[src/rtl/reduce_arbiter.sv]
// Round-robin scheduler sharing one N-lane combinational adder tree among
// several vector streams; emits one tagged scalar sum per packet.
module reduce_arbiter #(
    parameter int N            = 8,
    parameter int DATA_WIDTH   = 32,
    parameter int REQUESTERS   = 2,
    localparam int ID_WIDTH    = $clog2(REQUESTERS)
) (
    input  logic                                          clk,
    input  logic                                          reset,
    input  logic [REQUESTERS-1:0]                         in_valid,
    input  logic [REQUESTERS-1:0]                         in_last,
    input  logic [REQUESTERS-1:0][N-1:0][DATA_WIDTH-1:0]  in_vector,
    output logic [REQUESTERS-1:0]                         in_ready,
    output logic                                          out_valid,
    input  logic                                          out_ready,
    output logic [DATA_WIDTH-1:0]                         out_sum,
    output logic [ID_WIDTH-1:0]                           out_id,
    output logic [15:0]                                   out_beats
);

    typedef enum logic [1:0] {IDLE, BUSY, HOLD} state_t;

    state_t                  state;
    logic [ID_WIDTH-1:0]     grant;
    logic [ID_WIDTH-1:0]     rr_ptr;
    logic [DATA_WIDTH-1:0]   acc;
    logic [15:0]             count;

    logic [DATA_WIDTH-1:0]   tree;
    logic [DATA_WIDTH-1:0]   acc_next;
    logic [15:0]             count_next;
    logic                    beat_ok;

    function automatic logic [DATA_WIDTH-1:0] tree_sum(
        input logic [N-1:0][DATA_WIDTH-1:0] lanes
    );
        logic [DATA_WIDTH-1:0] s;
        s = '0;
        for (int i = 0; i < N; i++) begin
            s = s + lanes[i];
        end
        return s;
    endfunction

    function automatic logic [15:0] sat_inc(input logic [15:0] c);
        return (c == 16'hFFFF) ? c : c + 16'd1;
    endfunction

    function automatic logic [ID_WIDTH-1:0] wrap_inc(input logic [ID_WIDTH-1:0] g);
        return (g == ID_WIDTH'(REQUESTERS - 1)) ? '0 : g + ID_WIDTH'(1);
    endfunction

    // First valid requester at or after ptr, wrapping around.
    function automatic logic [ID_WIDTH-1:0] rr_pick(
        input logic [REQUESTERS-1:0] v,
        input logic [ID_WIDTH-1:0]   ptr
    );
        logic [ID_WIDTH-1:0] sel;
        logic                found;
        int                  idx;
        sel   = ptr;
        found = 1'b0;
        for (int i = 0; i < REQUESTERS; i++) begin
            idx = (int'(ptr) + i) % REQUESTERS;
            if (!found && v[ID_WIDTH'(idx)]) begin
                sel   = ID_WIDTH'(idx);
                found = 1'b1;
            end
        end
        return sel;
    endfunction

    always_comb begin
        tree       = tree_sum(in_vector[grant]);
        acc_next   = acc + tree;
        count_next = sat_inc(count);
        beat_ok    = (state == BUSY) && in_valid[grant];
    end

    always_comb begin
        in_ready = '0;
        if (state == BUSY) begin
            in_ready[grant] = 1'b1;
        end
    end

    always_ff @(posedge clk) begin
        if (reset) begin
            state     <= IDLE;
            grant     <= '0;
            rr_ptr    <= '0;
            acc       <= '0;
            count     <= '0;
            out_valid <= 1'b0;
            out_sum   <= '0;
            out_id    <= '0;
            out_beats <= '0;
        end else begin
            case (state)
                IDLE: begin
                    if (|in_valid) begin
                        grant <= rr_pick(in_valid, rr_ptr);
                        acc   <= '0;
                        count <= '0;
                        state <= BUSY;
                    end
                end
                BUSY: begin
                    // A dropped in_valid simply stalls with the grant held.
                    if (beat_ok) begin
                        acc   <= acc_next;
                        count <= count_next;
                        if (in_last[grant]) begin
                            out_sum   <= acc_next;
                            out_id    <= grant;
                            out_beats <= count_next;
                            out_valid <= 1'b1;
                            state     <= HOLD;
                        end
                    end
                end
                HOLD: begin
                    if (out_valid && out_ready) begin
                        out_valid <= 1'b0;
                        rr_ptr    <= wrap_inc(grant);
                        state     <= IDLE;
                    end
                end
                default: state <= IDLE;
            endcase
        end
    end

endmodule

[config.mk]
export PLATFORM = asap7
export DESIGN_NAME = reduce_arbiter
export DESIGN_NICKNAME = d
export VERILOG_FILES = /design/src/rtl/reduce_arbiter.sv
export SDC_FILE = /design/constraint.sdc
export NUM_CORES = 1
export LEC_CHECK = 0
export ABC_AREA = 1
export BUFFER_PORTS_ARGS = -buffer_cell BUFx2_ASAP7_75t_R
export CORE_MARGIN = 3
export CORE_UTILIZATION = 54
export CORNER = BC
export CTS_CLUSTER_DIAMETER = 8
export DETAILED_ROUTE_END_ITERATION = 16
export PLACE_DENSITY = 0.84
export SLEW_MARGIN = 20
export SYNTH_ARGS = -nofsm -noshare
export SYNTH_HDL_FRONTEND = slang
export SYNTH_SLANG_ARGS = --single-unit
[constraint.sdc]
# times in ps, capacitances in fF
create_clock -name clk -period 680 [get_ports clk]
set_clock_uncertainty 20 [all_clocks]
set_input_delay 68 -clock clk [delete_from_list [all_inputs] [get_ports clk]]
set_output_delay 68 -clock clk [all_outputs]
set_load 1 [all_outputs]
[asap7_excerpts/config.mk]
# From asap7/config.mk (excerpt)
# A value set with ?= is a default, which the design's own settings replace.
export DONT_USE_CELLS          = *x1p*_ASAP7* *xp*_ASAP7*
export DONT_USE_CELLS          += SDF* ICG*
export IO_PLACER_H             ?= M4
export IO_PLACER_V             ?= M5
export MIN_ROUTING_LAYER       ?= M2
export MIN_CLK_ROUTING_LAYER   ?= M4
export MAX_ROUTING_LAYER       ?= M7
[asap7_excerpts/tech.lef]
# From asap7/lef/asap7_tech_1x_201209.lef (excerpt)
LAYER M1
  TYPE ROUTING ;
  DIRECTION VERTICAL ;
  PITCH 0.036 ;
  WIDTH 0.018 ;
END M1
LAYER M2
  TYPE ROUTING ;
  DIRECTION HORIZONTAL ;
  WIDTH 0.018 ;
  PITCH 0.045 0.036 ;
END M2
LAYER M3
  TYPE ROUTING ;
  DIRECTION VERTICAL ;
  PITCH 0.036 ;
  WIDTH 0.018 ;
END M3
LAYER M4
  TYPE ROUTING ;
  DIRECTION HORIZONTAL ;
  PITCH 0.048 ;
  WIDTH 0.024 ;
END M4
LAYER M5
  TYPE ROUTING ;
  DIRECTION VERTICAL ;
  PITCH 0.048 ;
  WIDTH 0.024 ;
END M5
LAYER M6
  TYPE ROUTING ;
  DIRECTION HORIZONTAL ;
  PITCH 0.064 ;
  WIDTH 0.032 ;
END M6
LAYER M7
  TYPE ROUTING ;
  DIRECTION VERTICAL ;
  PITCH 0.064 ;
  WIDTH 0.032 ;
  TYPE ROUTING ;
  DIRECTION VERTICAL ;
END M7
# From asap7/lef/asap7sc7p5t_28_R_1x_220121a.lef (excerpt)
SITE asap7sc7p5t
  CLASS CORE ;
  SIZE 0.054 BY 0.270 ;
END asap7sc7p5t
[asap7_excerpts/setRC.tcl]
# From asap7/setRC.tcl (excerpt)
# Resistance in kohm and capacitance in fF, per um of wire. Final timing uses extracted values instead.
set_layer_rc -layer M2 -resistance 4.62311E-02 -capacitance 1.84542E-01
set_layer_rc -layer M3 -resistance 3.63251E-02 -capacitance 1.53955E-01
set_layer_rc -layer M4 -resistance 2.03083E-02 -capacitance 1.89434E-01
set_layer_rc -layer M5 -resistance 1.93005E-02 -capacitance 1.71593E-01
set_layer_rc -layer M6 -resistance 1.18619E-02 -capacitance 1.76146E-01
set_layer_rc -layer M7 -resistance 1.25311E-02 -capacitance 1.47030E-01
set_wire_rc -signal -resistance 3.23151E-02 -capacitance 1.73323E-01
set_wire_rc -clock -resistance 5.13971E-02 -capacitance 1.44549E-01
[asap7_excerpts/cells.lib]
/* Excerpt of the cell library that the flow read, with its values unchanged. It holds, for a
   selection of cell families, the type with the most instances after synthesis (run 1). It also
   covers part of the worst setup path after layout (run 1). Delay tables are given for some arcs of
   that path, cut to the rows and columns near its slews and loads. Of an arc's conditions, only
   those that set its delay on the path are kept. The other tables are samples, cut to their first
   index points. All files have the units and conditions of the first. Everything else is left out.
   */
/* asap7/lib/NLDM/asap7sc7p5t_AO_RVT_FF_nldm_211120.lib.gz */
library (asap7sc7p5t_AO_RVT_FF_nldm_211120) {
  delay_model : table_lookup;
  capacitive_load_unit (1,ff);
  leakage_power_unit : "1pW";
  time_unit : "1ps";
  voltage_unit : "1V";
  nom_temperature : 0;
  nom_voltage : 0.77;
  operating_conditions (PVT_0P77V_0C) {
    process : 1;
    temperature : 0;
    voltage : 0.77;
  }
  power_lut_template (power_template_7x7_x1) {
    variable_1 : input_transition_time;
    variable_2 : total_output_net_capacitance;
  }
  cell (AO21x1_ASAP7_75t_R) {
    area : 0.08748;
    leakage_power () {
      value : 82.0151;
    }
    pin (Y) {
      direction : output;
      function : "(A1 * A2) + (B)";
      internal_power () {
        related_pin : "B";
        when : "(!A1 * !A2)";
        rise_power (power_template_7x7_x1) {
          index_1 ("5, 10");
          index_2 ("0.72, 1.44");
          values ( \
            "0.124563, 0.130423", \
            "0.118582, 0.123404" \
          );
        }
      }
    }
    pin (A1) {
      direction : input;
      capacitance : 0.620008;
      rise_capacitance : 0.620008;
      fall_capacitance : 0.611597;
    }
    pin (A2) {
      direction : input;
      capacitance : 0.634173;
      rise_capacitance : 0.634173;
      fall_capacitance : 0.634001;
    }
    pin (B) {
      direction : input;
      capacitance : 0.634463;
      rise_capacitance : 0.626818;
      fall_capacitance : 0.634463;
    }
  }
}
/* asap7/lib/NLDM/asap7sc7p5t_INVBUF_RVT_FF_nldm_220122.lib.gz */
library (asap7sc7p5t_INVBUF_RVT_FF_nldm_211120) {
  lu_table_template (delay_template_7x7_x1) {
    variable_1 : input_net_transition;
    variable_2 : total_output_net_capacitance;
  }
  cell (INVx1_ASAP7_75t_R) {
    area : 0.04374;
    leakage_power () {
      value : 32.6162;
    }
    pin (Y) {
      direction : output;
      function : "!A";
      timing () {
        related_pin : "A";
        timing_sense : negative_unate;
        timing_type : combinational;
        cell_fall (delay_template_7x7_x1) {
          index_1 ("5, 10, 20, 40, 80");
          index_2 ("0.72, 1.44, 2.88");
          values ( \
            "4.69356, 6.37879, 9.72935", \
            "5.91043, 7.93671, 11.3697", \
            "7.4414, 10.1602, 14.3589", \
            "9.35102, 13.0167, 18.6943", \
            "11.6061, 16.525, 24.021" \
          );
        }
      }
    }
    pin (A) {
      direction : input;
      capacitance : 0.683716;
      rise_capacitance : 0.683678;
      fall_capacitance : 0.683716;
    }
  }
}
/* asap7/lib/NLDM/asap7sc7p5t_OA_RVT_FF_nldm_211120.lib.gz */
library (asap7sc7p5t_OA_RVT_FF_nldm_211120) {
  lu_table_template (delay_template_7x7_x1) {
    variable_1 : input_net_transition;
    variable_2 : total_output_net_capacitance;
  }
  cell (OAI21x1_ASAP7_75t_R) {
    area : 0.11664;
    pin (Y) {
      direction : output;
      function : "(!A1 * !A2) + (!B)";
      timing () {
        related_pin : "A1";
        timing_sense : negative_unate;
        timing_type : combinational;
        cell_rise (delay_template_7x7_x1) {
          index_1 ("5, 10, 20, 40");
          index_2 ("0.72, 1.44");
          values ( \
            "7.6241, 9.54004", \
            "9.12952, 11.0154", \
            "11.6419, 13.9745", \
            "15.0582, 18.0923" \
          );
        }
      }
    }
    pin (A1) {
      direction : input;
      capacitance : 1.23921;
      rise_capacitance : 1.23921;
      fall_capacitance : 1.22492;
    }
    pin (A2) {
      direction : input;
      capacitance : 1.07892;
      rise_capacitance : 1.07761;
      fall_capacitance : 1.07892;
    }
    pin (B) {
      direction : input;
      capacitance : 1.37889;
      rise_capacitance : 1.37827;
      fall_capacitance : 1.37889;
    }
  }
}
/* asap7/lib/NLDM/asap7sc7p5t_SIMPLE_RVT_FF_nldm_211120.lib.gz */
library (asap7sc7p5t_SIMPLE_RVT_FF_nldm_250407) {
  lu_table_template (delay_template_7x7) {
    variable_1 : input_net_transition;
    variable_2 : total_output_net_capacitance;
  }
  cell (AND2x2_ASAP7_75t_R) {
    area : 0.08748;
    cell_leakage_power : 91.3895;
    leakage_power () {
      value : 91.3895;
    }
    pin (Y) {
      direction : output;
      function : "(A * B)";
      timing () {
        related_pin : "A";
        timing_sense : positive_unate;
        timing_type : combinational;
        cell_rise (delay_template_7x7) {
          index_1 ("5, 10");
          index_2 ("1.44, 2.88");
          values ( \
            "14.6598, 17.17", \
            "15.6383, 18.1461" \
          );
        }
      }
    }
    pin (A) {
      direction : input;
      capacitance : 0.565527;
      rise_capacitance : 0.565527;
      fall_capacitance : 0.554236;
    }
    pin (B) {
      direction : input;
      capacitance : 0.577011;
      rise_capacitance : 0.576139;
      fall_capacitance : 0.577011;
    }
  }
  cell (FAx1_ASAP7_75t_R) {
    area : 0.20412;
    pin (CON) {
      direction : output;
      function : "(!A * !B) + (!A * !CI) + (!B * !CI)";
    }
    pin (SN) {
      direction : output;
      function : "(A * B * !CI) + (A * !B * CI) + (!A * B * CI) + (!A * !B * !CI)";
      timing () {
        related_pin : "CON";
        timing_sense : negative_unate;
        timing_type : combinational_fall;
        when : "(A * B * !CI)";
        cell_fall (delay_template_7x7) {
          index_1 ("40, 80");
          index_2 ("0.72, 1.44");
          values ( \
            "13.8285, 17.8343", \
            "17.2182, 22.5335" \
          );
        }
      }
    }
    pin (A) {
      direction : input;
      capacitance : 2.04328;
      rise_capacitance : 2.04328;
      fall_capacitance : 2.0414;
    }
    pin (B) {
      direction : input;
      capacitance : 2.24198;
      rise_capacitance : 2.23871;
      fall_capacitance : 2.24198;
    }
    pin (CI) {
      direction : input;
      capacitance : 1.65129;
      rise_capacitance : 1.64904;
      fall_capacitance : 1.65129;
    }
  }
  cell (NOR2x1_ASAP7_75t_R) {
    area : 0.08748;
    pin (Y) {
      direction : output;
      function : "(!A * !B)";
      timing () {
        related_pin : "A";
        timing_sense : negative_unate;
        timing_type : combinational;
        cell_fall (delay_template_7x7) {
          index_1 ("10, 20");
          index_2 ("1.44, 2.88");
          values ( \
            "10.2766, 13.7406", \
            "13.0528, 16.8839" \
          );
        }
      }
    }
    pin (A) {
      direction : input;
      capacitance : 1.08944;
      rise_capacitance : 1.05275;
      fall_capacitance : 1.08944;
    }
    pin (B) {
      direction : input;
      capacitance : 1.10419;
      rise_capacitance : 1.10419;
      fall_capacitance : 1.10223;
    }
  }
  cell (XOR2x2_ASAP7_75t_R) {
    area : 0.16038;
    pin (Y) {
      direction : output;
      function : "(A * !B) + (!A * B)";
      timing () {
        related_pin : "B";
        timing_sense : non_unate;
        timing_type : combinational;
        cell_rise (delay_template_7x7) {
          index_1 ("40, 80");
          index_2 ("1.44, 2.88, 5.76, 11.52");
          values ( \
            "32.7811, 35.3928, 39.8584, 47.8967", \
            "39.2371, 41.8523, 46.3264, 54.3679" \
          );
        }
      }
    }
    pin (A) {
      direction : input;
      capacitance : 0.995826;
      rise_capacitance : 0.918719;
      fall_capacitance : 0.995826;
    }
    pin (B) {
      direction : input;
      capacitance : 1.08174;
      rise_capacitance : 1.08174;
      fall_capacitance : 1.0752;
    }
  }
}
/* asap7/lib/NLDM/asap7sc7p5t_SEQ_RVT_FF_nldm_220123.lib */
library (asap7sc7p5t_SEQ_RVT_FF_nldm_220123) {
  lu_table_template (delay_template_7x7) {
    variable_1 : input_net_transition;
    variable_2 : total_output_net_capacitance;
  }
  cell (DFFHQNx3_ASAP7_75t_R) {
    area : 0.32076;
    pin (QN) {
      direction : output;
      function : "IQN";
      timing () {
        related_pin : "CLK";
        timing_sense : non_unate;
        timing_type : rising_edge;
        cell_fall (delay_template_7x7) {
          index_1 ("20, 40");
          index_2 ("5.76, 11.52, 23.04");
          values ( \
            "58.8273, 67.1793, 79.7628", \
            "62.7642, 71.1176, 83.7123" \
          );
        }
      }
    }
    pin (CLK) {
      direction : input;
      capacitance : 0.522174;
      rise_capacitance : 0.518012;
      fall_capacitance : 0.522174;
    }
    pin (D) {
      direction : input;
      capacitance : 0.621641;
      rise_capacitance : 0.621641;
      fall_capacitance : 0.619516;
    }
    ff (IQN,IQNN) {
      clocked_on : "CLK";
      next_state : "!D";
    }
  }
}
==> Use of the excerpt's cells after synthesis (run 1) <==
{ "synth_cell_usage": {"columns": ["cell_type", "count", "area_um2"], "rows": [
  ["INVx1", 532, 23.270],
  ["AO21x1", 331, 28.956],
  ["AND2x2", 319, 27.906],
  ["FAx1", 213, 43.478],
  ["NOR2x1", 82, 7.173],
  ["OAI21x1", 58, 6.765],
  ["XOR2x2", 27, 4.330],
  ["types not in the excerpt (32)", 542, 76.399],
  ["all cells", 2104, 218.277]
]} }

==> Cell delays on the worst setup path of the routed design (run 1) <==
With extracted wires. A load is pins plus wire; the timer also models wire resistance, so a delay can differ from the table's value at that load.
{ "layout_path_start": {"kind": "register -> register", "launch_clock_arrival_ps": 50.4} }
{ "layout_arcs": {"columns": ["cell_type", "arc", "edges", "wire_delay_in_ps", "in_slew_ps", "load_cap_fF", "cell_delay_ps", "t_out_ps"], "rows": [
  ["DFFHQNx3", "CLK to QN", "rise to fall", 0.0, 24.5, 14.54, 70.5, 120.9],
  ["BUFx3", "A to Y", "fall to fall", 2.7, 45.5, 41.74, 36.8, 160.5],
  ["AND2x2", "A to Y", "fall to fall", 37.0, 134.2, 0.73, 38.5, 235.9],
  ["AO21x1", "B to Y", "fall to fall", 0.1, 9.5, 2.33, 20.4, 256.4],
  ["FAx1", "B to CON", "fall to rise", 0.1, 16.1, 2.28, 26.4, 282.9],
  ["FAx1", "CON to SN", "rise to fall", 0.0, 40.7, 0.78, 14.2, 297.2],
  ["INVx1", "A to Y", "fall to rise", 0.1, 21.0, 1.70, 12.5, 309.8],
  ["FAx1", "CI to CON", "rise to fall", 0.1, 15.6, 2.28, 20.7, 330.5],
  ["FAx1", "CON to SN", "fall to rise", 0.0, 31.4, 0.97, 16.3, 346.8],
  ["INVx1", "A to Y", "rise to fall", 0.1, 29.7, 2.09, 13.7, 360.7],
  ["FAx1", "A to CON", "fall to rise", 0.1, 17.5, 2.38, 25.9, 386.7],
  ["FAx1", "CON to SN", "rise to fall", 0.0, 42.1, 1.00, 15.5, 402.2],
  ["INVx1", "A to Y", "fall to rise", 0.1, 24.3, 2.37, 15.4, 417.7],
  ["FAx1", "B to SN", "rise to fall", 0.2, 20.1, 2.43, 51.4, 469.4],
  ["XOR2x2", "B to Y", "fall to rise", 0.3, 51.8, 4.02, 38.9, 508.6],
  ["AND2x2", "B to Y", "rise to rise", 0.4, 17.5, 1.81, 18.6, 527.6],
  ["AND2x2", "A to Y", "rise to rise", 0.2, 9.7, 1.41, 15.5, 543.3],
  ["AND2x2", "B to Y", "rise to rise", 0.1, 8.3, 1.82, 16.1, 559.5],
  ["AND2x2", "A to Y", "rise to rise", 0.1, 9.5, 1.97, 16.4, 576.0],
  ["INVx1", "A to Y", "rise to fall", 0.1, 10.1, 1.29, 7.5, 583.5],
  ["OAI21x1", "A1 to Y", "fall to rise", 0.1, 9.1, 1.15, 10.0, 593.6],
  ["NOR2x1", "A to Y", "rise to fall", 0.1, 17.3, 2.44, 14.8, 608.5],
  ["OAI21x1", "A1 to Y", "fall to rise", 0.1, 18.2, 1.34, 13.1, 621.7],
  ["AOI21x1", "A2 to Y", "rise to fall", 0.1, 15.9, 0.79, 7.9, 629.7]
]} }
{ "layout_path_end": {"arrival_time_ps": 629.8, "required_time_ps": 705.1, "setup_slack_ps": 75.3} }

==> out/results.tsv, run 1 <==
metric	value	unit
Syn. warnings	1	
Final GP Congestion	0.646	
Finish-stage setup viols	0	
residual DRC count	0	
vias per inst	6.75	
Clock Path Buffers	2	
Syn Inst Count	2104	
register area	29.8	µm²
Area contributors post-synth	FAx1 20%, DFFHQNx1 14%, AO21x1 13%, AND2x2 13%, INVx1 11%	
die width	26.1	µm
GRT overflow	0	
CTS buffer count	9	
sequential element share of the synthesized area	0.136	
Distinct cells, synth	39	
routed wire length	7240	µm
DRT iter0 DRCs	411	
Fin. Hold Viols	0	
Worst Min Path Start	in_last[0]	
Worst EP arrival	630	ps
clock sinks	102	
max-capacitance violation count	0	
average cell area after synthesis	0.104	µm²
syn nets	2836	
drt pass-1 iters	4	
Post CTS Setup Buffer Count	0	
die height	26.1	µm
fraction of layout cells with a size suffix above 1	0.423	
Vias	18700	
Post-DP HPWL	6540	µm
worst-path cell chain	BUFx3 > AND2x2 > AO21x1 > FAx1 > INVx1 > FAx1 > INVx1 > FAx1 > INVx1 > FAx1 > XOR2x2 > AND2x2 > AND2x2 > AND2x2 > AND2x2 > INVx1 > OAI21x1 > NOR2x1 > OAI21x1 > AOI21x1	
slew at the pin with the worst max-slew slack	204	ps
most frequent cells in the layout	571 x BUFx2, 531 x INVx1, 331 x AO21x1, 319 x AND2x2, 213 x FAx1	
Synth top area share	0.199	
nets@finish	3352	
reg2reg start	grant$_SDFFE_PP0P_	
CP most frequent cell	AND2x2	
Main synth FF type	DFFHQNx1	
CP Data Required Time	705	ps
Syn-to-layout area delta	20.3	%
Crit Path Class	flip-flop to flip-flop	
WL/cell	2.61	µm
Tmin final	605	ps
crit path max fanout	62	
# port buffers	570	
Synth Register Bits	102	
mapped cell area	218	µm²
Worst setup SP type	flip-flop	
slowest CP cell	DFFHQNx3	
largest net degree at the start of global routing	63	
clk root buf	BUFx4	
CTS Hold Bufs	0	
cell taking the most area after synthesis	FAx1	
CTS H-tree depth	3	
commonest non-fill, non-tap cell in the layout	BUFx2	
CTS tree	built	
area of the multi-input gates	158	µm²
Worst Setup SP	grant$_SDFFE_PP0P_	
Slew Viols, Final	0	
first-pass GRT wire length	10600	µm
All-Layer GR Usage	0.125	
post-CTS resize count	0	
post-layout util	0.665	
Die ar.	681	µm²
Clock Latency Late Sink	53	ps
clock-pin slew on the worst setup and hold paths	24	ps
Initial Util	0.553	
# IOs	571	
CP endpoint kind	flip-flop	
Core ar.	395	µm²
num rows	73	
Fill cells	2133	
ys async rst share	0	
HP Class	primary input to flip-flop	
fmax	1650	MHz
# diodes	0	
status	finished clean	
fin crit share	0.889	
Top delay family on crit path	adder cells	
relative slew slack	0.363	
Critical path buffers and inverters	5	
Final TNS setup	0	ps
vias in the first global route	18600	
critical path's largest stage delay	70	ps
RSZ-0062 raised after global routing	no	
Detail Route Antenna Nets	0	
==> area by class of cell <==
type | instances | area share
clock buffer | 12 | 0.00711
timing repair buffer | 593 | 0.168
multi-input combinational | 1371 | 0.601
tap | 146 | 0.0162
inverter | 543 | 0.0913
sequential | 102 | 0.113
clock inverter | 4 | 0.00339
==> worst min-delay path, stage by stage <==
cell,delay (ps)
BUFx2,10
AND2x2,15
AOI221x1,12
==> through the flow <==
stage | hold slack [ps] | instances | instance area [µm²] | worst slack [ps]
6_report | 20.7 | 2771 | 263 | 75.3
5_1_grt | 19.5 | 2771 | 263 | 51.5
4_1_cts | 18.6 | 2769 | 262 | 81.2
3_5_place_dp | 20.5 | 2753 | 259 | 87.1
3_3_place_gp | 21.0 | 2753 | 259 | 93.6
2_1_floorplan | 18.9 | 2104 | 218 | 129
==> cells in the mapped netlist (3+ instances only) <==
| library cell | n |
|---|---|
| AOI21x1 | 78 |
| XNOR2x2 | 25 |
| XOR2x1 | 9 |
| BUFx6f | 3 |
| XOR2x2 | 27 |
| INVx1 | 532 |
| NOR2x1 | 82 |
| AND2x2 | 319 |
| NAND3x1 | 8 |
| AO21x1 | 331 |
| XNOR2x1 | 5 |
| NOR2x2 | 4 |
| FAx1 | 213 |
| NAND2x1 | 52 |
| NAND2x2 | 4 |
| OA211x2 | 6 |
| NOR3x1 | 6 |
| AO21x2 | 3 |
| OR2x2 | 23 |
| OAI21x1 | 58 |
| OA21x2 | 72 |
| BUFx3 | 5 |
| OAI22x1 | 3 |
| AND3x1 | 25 |
| AOI221x1 | 3 |
| AOI211x1 | 3 |
| BUFx2 | 80 |
| DFFHQNx1 | 102 |
| INVx2 | 9 |
==> kinds of logic after synthesis <==
family	after synthesis	synth area share
and+or+nand+nor	530	0.221
buffers and inverters	631	0.140
adders and majority gates	214	0.200
xor gates and xnor gates	66	0.0494
AOI/OAI and AO/OA	561	0.253
DFF	102	0.136
==> routing by layer <==
| layer | vias up | part of all wire | track usage | wire length [µm] |
|---|---|---|---|---|
| M2 | 9866 | 0.28 | 0.226 | 2030 |
| M6 | 0 | 0.00097 | 0 | 7 |
| M7 | - | 0 | 0 | 0 |
| M3 | 1519 | 0.42 | 0.223 | 3010 |
| M1 | 6910 | - | - | - |
| M5 | 5 | 0.11 | 0.0800 | 816 |
| M4 | 397 | 0.19 | 0.0957 | 1370 |
==> path summary, 6_finish.rpt <==
kind | endpoint | slack, ps | depth (start not counted)
max | acc[31]$_SDFFE_PP0P_ | 75 | 20
min | out_id$_SDFFE_PP0P_ | 21 | 3
max reg2reg | acc[31]$_SDFFE_PP0P_ | 75 | 20
min reg2reg | out_id$_SDFFE_PP0P_ | 22 | 1
==> sequential cells by signal, indices dropped and copies added, names as in the netlist <==
name	flops
out_beats	16
rr_ptr	1
out_sum	32
state	2
count	16
out_id	1
out_valid	1
grant	1
acc	32
Power of run 1 is left out: the tool's default activity adds up to more than one toggle a clock period on the data nets, which glitch-free logic cannot reach.
==> run 2, diff against run 1 <==
--- a/config.mk
+++ b/config.mk
@@ -7,11 +7,13 @@
 export LEC_CHECK = 0
 export ABC_AREA = 1
 export BUFFER_PORTS_ARGS = -buffer_cell BUFx2_ASAP7_75t_R
+export CAP_MARGIN = 20
 export CORE_MARGIN = 3
 export CORE_UTILIZATION = 54
 export CORNER = BC
 export CTS_CLUSTER_DIAMETER = 8
 export DETAILED_ROUTE_END_ITERATION = 16
+export MAX_ROUTING_LAYER = M5
 export PLACE_DENSITY = 0.84
 export SLEW_MARGIN = 20
 export SYNTH_ARGS = -nofsm -noshare
==> run 2 against run 1 <==
  * Global-route usage grew 3.7 points
  * Sequential share of layout area about the same
  * Cell area is 0.11% lower
  * Cell count is the same
  * Wire length down 0.61%
==> out/results.tsv, run 2 (synthesized netlist as in run 1, its figures left out) <==
metric	value	unit
drt pass-1 iters	4	
CP endpoint kind	flip-flop	
die height	26.1	µm
Final GP Congestion	0.708	
RSZ-0062 raised after global routing	no	
relative slew slack	0.381	
clock sinks	102	
slowest CP cell	DFFHQNx3	
# port buffers	570	
Tmin final	628	ps
clk root buf	BUFx4	
Worst setup SP type	flip-flop	
hold path depth	3	
reg2reg start	grant$_SDFFE_PP0P_	
CTS buffer count	9	
worst reg-to-reg path cell count	19	
Fin. Hold Viols	0	
CP Data Required Time	699	ps
post-CTS resize count	0	
HP Class	primary input to flip-flop	
placed cell area	260	µm²
fraction of layout cells with a size suffix above 1	0.423	
DRT iter0 DRCs	418	
crit path max fanout	35	
first-pass GRT wire length	10600	µm
nets@finish	3352	
Final TNS setup	0	ps
Largest regs	acc (32), out_sum (32)	
routed wire length	7200	µm
Worst EP arrival	647	ps
most frequent cells in the layout	571 x BUFx2, 531 x INVx1, 331 x AO21x1, 319 x AND2x2, 213 x FAx1	
CTS tree	built	
WL/cell	2.60	µm
vias per inst	6.68	
CP most frequent cell	FAx1	
max-capacitance violation count	0	
clock-pin slew on the worst setup and hold paths	24	ps
Slew Viols, Final	0	
critical path's largest stage delay	72	ps
Worst Min Path Start	in_last[0]	
# diodes	0	
Clock Path Buffers	2	
commonest non-fill, non-tap cell in the layout	BUFx2	
final instance area	262	µm²
Crit Path Class	flip-flop to flip-flop	
CTS H-tree depth	3	
# IOs	571	
largest net degree at the start of global routing	78	
num rows	73	
Clock Latency Late Sink	53	ps
Syn-to-layout area delta	20.2	%
Finish-stage setup viols	0	
Core ar.	395	µm²
GRT overflow	0	
Post CTS Setup Buffer Count	0	
vias in the first global route	18400	
worst-path cell chain	INVx3 > BUFx6f > AO21x1 > FAx1 > INVx1 > FAx1 > INVx1 > FAx1 > INVx1 > FAx1 > XNOR2x1 > OAI21x1 > AO21x1 > AO21x1 > AOI21x1 > OAI21x1 > NOR2x1 > NOR2x1 > AOI21x1	
Die ar.	681	µm²
fmax	1590	MHz
die width	26.1	µm
Post-DP HPWL	6540	µm
residual DRC count	0	
CTS Hold Bufs	0	
Worst Setup SP	grant$_SDFFE_PP0P_	
Detail Route Antenna Nets	0	
All-Layer GR Usage	0.162	
status	finished clean	
slew at the pin with the worst max-slew slack	198	ps
fin crit share	0.924	
Vias	18500	
Initial Util	0.553	
run 2: area by class of cell:
type                    instances  area (µm²)
multi-input cells            1371         158
fillers                      2162         132
repair buffers                593        44.1
flip-flops and latches        102        29.8
inverters                     543        24.0
well taps                     146        4.26
clock buffers                  11        1.43
clock inverters                 5       0.962
run 2: path summary, 6_finish.rpt:
kind                                    to  slack, ps
setup / recovery  out_sum[25]$_SDFFE_PP0P_         52
hold / removal         out_id$_SDFFE_PP0P_         21
setup reg to reg  out_sum[25]$_SDFFE_PP0P_         52
hold reg to reg        out_id$_SDFFE_PP0P_         23
run 2: worst max-delay path, delay by kind of cell, from the launching register on:
kind                     cells  cell delay, ps
adder cells (fa/ha/maj)      4             160
AND/OR/NAND/NOR              2              29
AO/OA/AOI/OAI                7             148
buffers and inverters        5             115
XOR/XNOR                     1              30
flip-flops                   1              72
run 2: routing by layer:
layer	track usage	part of all wire	wire length (µm)	up-vias
M1	-	-	-	6910
M2	0.237	0.30	2190	9755
M3	0.232	0.43	3110	1505
M4	0.0807	0.17	1210	348
M5	0.0660	0.095	684	0
M6	-	0	0	0
M7	-	0	0	-
run 2: metrics by stage:
stage	cells	utilization	hold slack, ps	setup slack [ps]
after global routing	2771	0.664	19.9	42.1
after global placement	2753	0.658	20.6	82.0
after CTS	2771	0.664	18.8	74.1
after detailed placement	2755	0.658	20.5	76.7
final	2771	0.664	21.3	51.8
after floorplan	2104	-	18.9	129
Power of run 2 is left out for the same reason.
==> run 3, diff against run 2 <==
--- a/config.mk
+++ b/config.mk
@@ -5,16 +5,15 @@
 export SDC_FILE = /design/constraint.sdc
 export NUM_CORES = 1
 export LEC_CHECK = 0
-export ABC_AREA = 1
 export BUFFER_PORTS_ARGS = -buffer_cell BUFx2_ASAP7_75t_R
 export CAP_MARGIN = 20
 export CORE_MARGIN = 3
-export CORE_UTILIZATION = 54
+export CORE_UTILIZATION = 57
 export CORNER = BC
 export CTS_CLUSTER_DIAMETER = 8
 export DETAILED_ROUTE_END_ITERATION = 16
 export MAX_ROUTING_LAYER = M5
-export PLACE_DENSITY = 0.84
+export PLACE_DENSITY = 0.88
 export SLEW_MARGIN = 20
 export SYNTH_ARGS = -nofsm -noshare
 export SYNTH_HDL_FRONTEND = slang
==> constraint.sdc (replaced) <==
# times in ps, capacitances in fF
create_clock -name clk -period 743 [get_ports clk]
set_clock_uncertainty 20 [all_clocks]
set_input_delay 74.3 -clock clk [delete_from_list [all_inputs] [get_ports clk]]
set_output_delay 74.3 -clock clk [all_outputs]
set_load 1 [all_outputs]
==> run 3 against run 2 <==
  * Cell area decreased by 4.6%
  * Sequential share of layout area increased by 0.55 points
  * Count of clock-buffer cells in the layout decreased by 1
  * First-iteration DRC count increased by 24%
  * Non-clock buffer count decreased by 8
  * Largest cell class unchanged
  * Highest routed layer unchanged
==> out/results.tsv, run 3 <==
metric	value	unit
fmax	1430	MHz
Largest regs	acc (32), out_sum (32)	
routed wire length	6810	µm
CTS H-tree depth	3	
average cell area after synthesis	0.108	µm²
slew at the pin with the worst max-slew slack	209	ps
Top delay family on crit path	adder cells	
M2 WL	1980	µm
slowest CP cell	FAx1	
Synth Register Bits	102	
hold path depth	1	
sequential element share of the synthesized area	0.143	
Post CTS Setup Buffer Count	0	
CTS buffer count	9	
nets@finish	3160	
Distinct cells, synth	43	
fin crit share	0.938	
# IOs	571	
Core ar.	354	µm²
vias in the first global route	17500	
fraction of layout cells with a size suffix above 1	0.462	
worst-path cell chain	INVx3 > BUFx6f > AO21x1 > FAx1 > INVx1 > FAx1 > INVx1 > FAx1 > INVx1 > FAx1 > XOR2x1 > OA211x2 > AO221x1 > AND2x4 > AOI211x1 > OA21x2 > AND5x1 > OR3x2	
critical path's largest stage delay	80	ps
Vias	17700	
Area contributors post-synth	FAx1 21%, DFFHQNx1 14%, AND2x2 13%, AO21x1 12%, INVx1 9.6%	
flop2flop setup slack	46	ps
syn nets	2657	
hold endpoint	acc[23]$_SDFFE_PP0P_	
reg2reg start	grant$_SDFFE_PP0P_	
vias per inst	6.90	
clock sinks	102	
Finish-stage setup viols	0	
most frequent cells in the layout	570 x BUFx2, 456 x INVx1, 303 x AND2x2, 281 x AO21x1, 213 x FAx1	
post-CTS resize count	0	
# diodes	0	
max-capacitance violation count	0	
Slew Viols, Final	0	
CP most frequent cell	FAx1	
Synth top area share	0.210	
Worst Min Path Start	acc[23]$_SDFFE_PP0P_	
drt pass-1 iters	4	
M4 Wirelength	1240	µm
count leader, synth	INVx1	
clock-pin slew on the worst setup and hold paths	24	ps
crit path max fanout	71	
M3 WL	3010	µm
Clock Latency Late Sink	51	ps
Clock Path Buffers	2	
Worst setup SP type	flip-flop	
first-pass GRT wire length	10100	µm
Main synth FF type	DFFHQNx1	
All-Layer GR Usage	0.165	
synth cell count leaders	457 x INVx1, 303 x AND2x2, 281 x AO21x1	
Syn-to-layout area delta	20.6	%
clk root buf	BUFx4	
WL/cell	2.65	µm
residual DRC count	0	
Final GP Congestion	0.692	
RSZ-0062 raised after global routing	no	
status	finished clean	
die height	25.1	µm
Fin. Hold Viols	0	
largest net degree at the start of global routing	88	
reg2reg end	acc[29]$_SDFFE_PP0P_	
Detail Route Antenna Nets	0	
Final TNS setup	0	ps
relative slew slack	0.347	
num rows	69	
Die ar.	629	µm²
GRT overflow	0	
HP Class	flip-flop to flip-flop	
Critical path buffers and inverters	5	
Post-DP HPWL	6150	µm
CP Data Required Time	765	ps
worst reg-to-reg path cell count	18	
die width	25.1	µm
Tmin final	697	ps
mapped cell area	208	µm²
ys async rst share	0	
Initial Util	0.586	
Worst EP arrival	719	ps
DRT iter0 DRCs	519	
Crit Path Class	flip-flop to flip-flop	
cell taking the most area after synthesis	FAx1	
CTS tree	built	
CP endpoint kind	flip-flop	
commonest non-fill, non-tap cell in the layout	BUFx2	
# port buffers	570	
Syn Inst Count	1925	
Syn. warnings	1	
CTS Hold Bufs	0	
## run 3: cell types whose count changed after synthesis, moves of 23 or more
cell     previous run  this run
OR3x1               0        40
MAJx2               1        24
OAI21x1            58        13
OA21x2             72        35
OA211x2             6        38
INVx1             532       457
AOI21x1            78        24
NOR2x1             82        36
AO21x1            331       281
## run 3: how the worst max path moves through the flow
stage	slack, ps	end	cells past startpoint	from
after CTS	69	acc[29]$_SDFFE_PP0P_	18	grant$_SDFFE_PP0P_
after global routing	29	acc[31]$_SDFFE_PP0P_	19	grant$_SDFFE_PP0P_
final	46	acc[29]$_SDFFE_PP0P_	18	grant$_SDFFE_PP0P_
after floorplan	141	out_sum[30]$_SDFFE_PP0P_	22	grant$_SDFFE_PP0P_
after detailed placement	67	acc[29]$_SDFFE_PP0P_	18	grant$_SDFFE_PP0P_
after global placement	84	acc[29]$_SDFFE_PP0P_	18	grant$_SDFFE_PP0P_
## run 3: cell families (layout without fill, tap and decap cells)
family                     Yosys count  after routing  share of synthesized area
DFF                                102            102                      0.143
adders and majority gates          237            237                      0.225
and+or+nand+nor                    503            503                      0.216
buffers and inverters              550           1058                      0.129
AOI/OAI and AO/OA                  453            453                      0.225
xor gates and xnor gates            80             80                     0.0622
## run 3: through the flow
stage	hold WS [ps]	setup WS [ps]	utilization	instances	cell area [µm²]
after global placement	15.8	84.3	0.700	2553	248
final	16.8	45.8	0.707	2571	250
after floorplan	14.5	141	-	1925	208
after detailed placement	15.4	67.1	0.700	2553	248
after global routing	17.9	29.2	0.707	2571	250
after CTS	16.4	68.9	0.705	2569	250
## run 3: area by class of cell
class	instances	area, µm²
multi-input cells	1273	151
fillers	1938	104
repair buffers	585	43.5
flip-flops and latches	102	29.8
inverters	457	20.0
well taps	138	4.02
clock buffers	10	1.04
clock inverters	6	0.846
## run 3: metal layers
| metal | vias to the layer above | GRT usage | part of all wire |
|---|---|---|---|
| M3 | 1514 | 0.240 | 0.44 |
| M7 | - | - | 0 |
| M6 | 0 | - | 0 |
| M2 | 9407 | 0.241 | 0.29 |
| M1 | 6499 | - | - |
| M5 | 0 | 0.0594 | 0.084 |
| M4 | 327 | 0.0853 | 0.18 |
Power of run 3 is left out for the same reason.
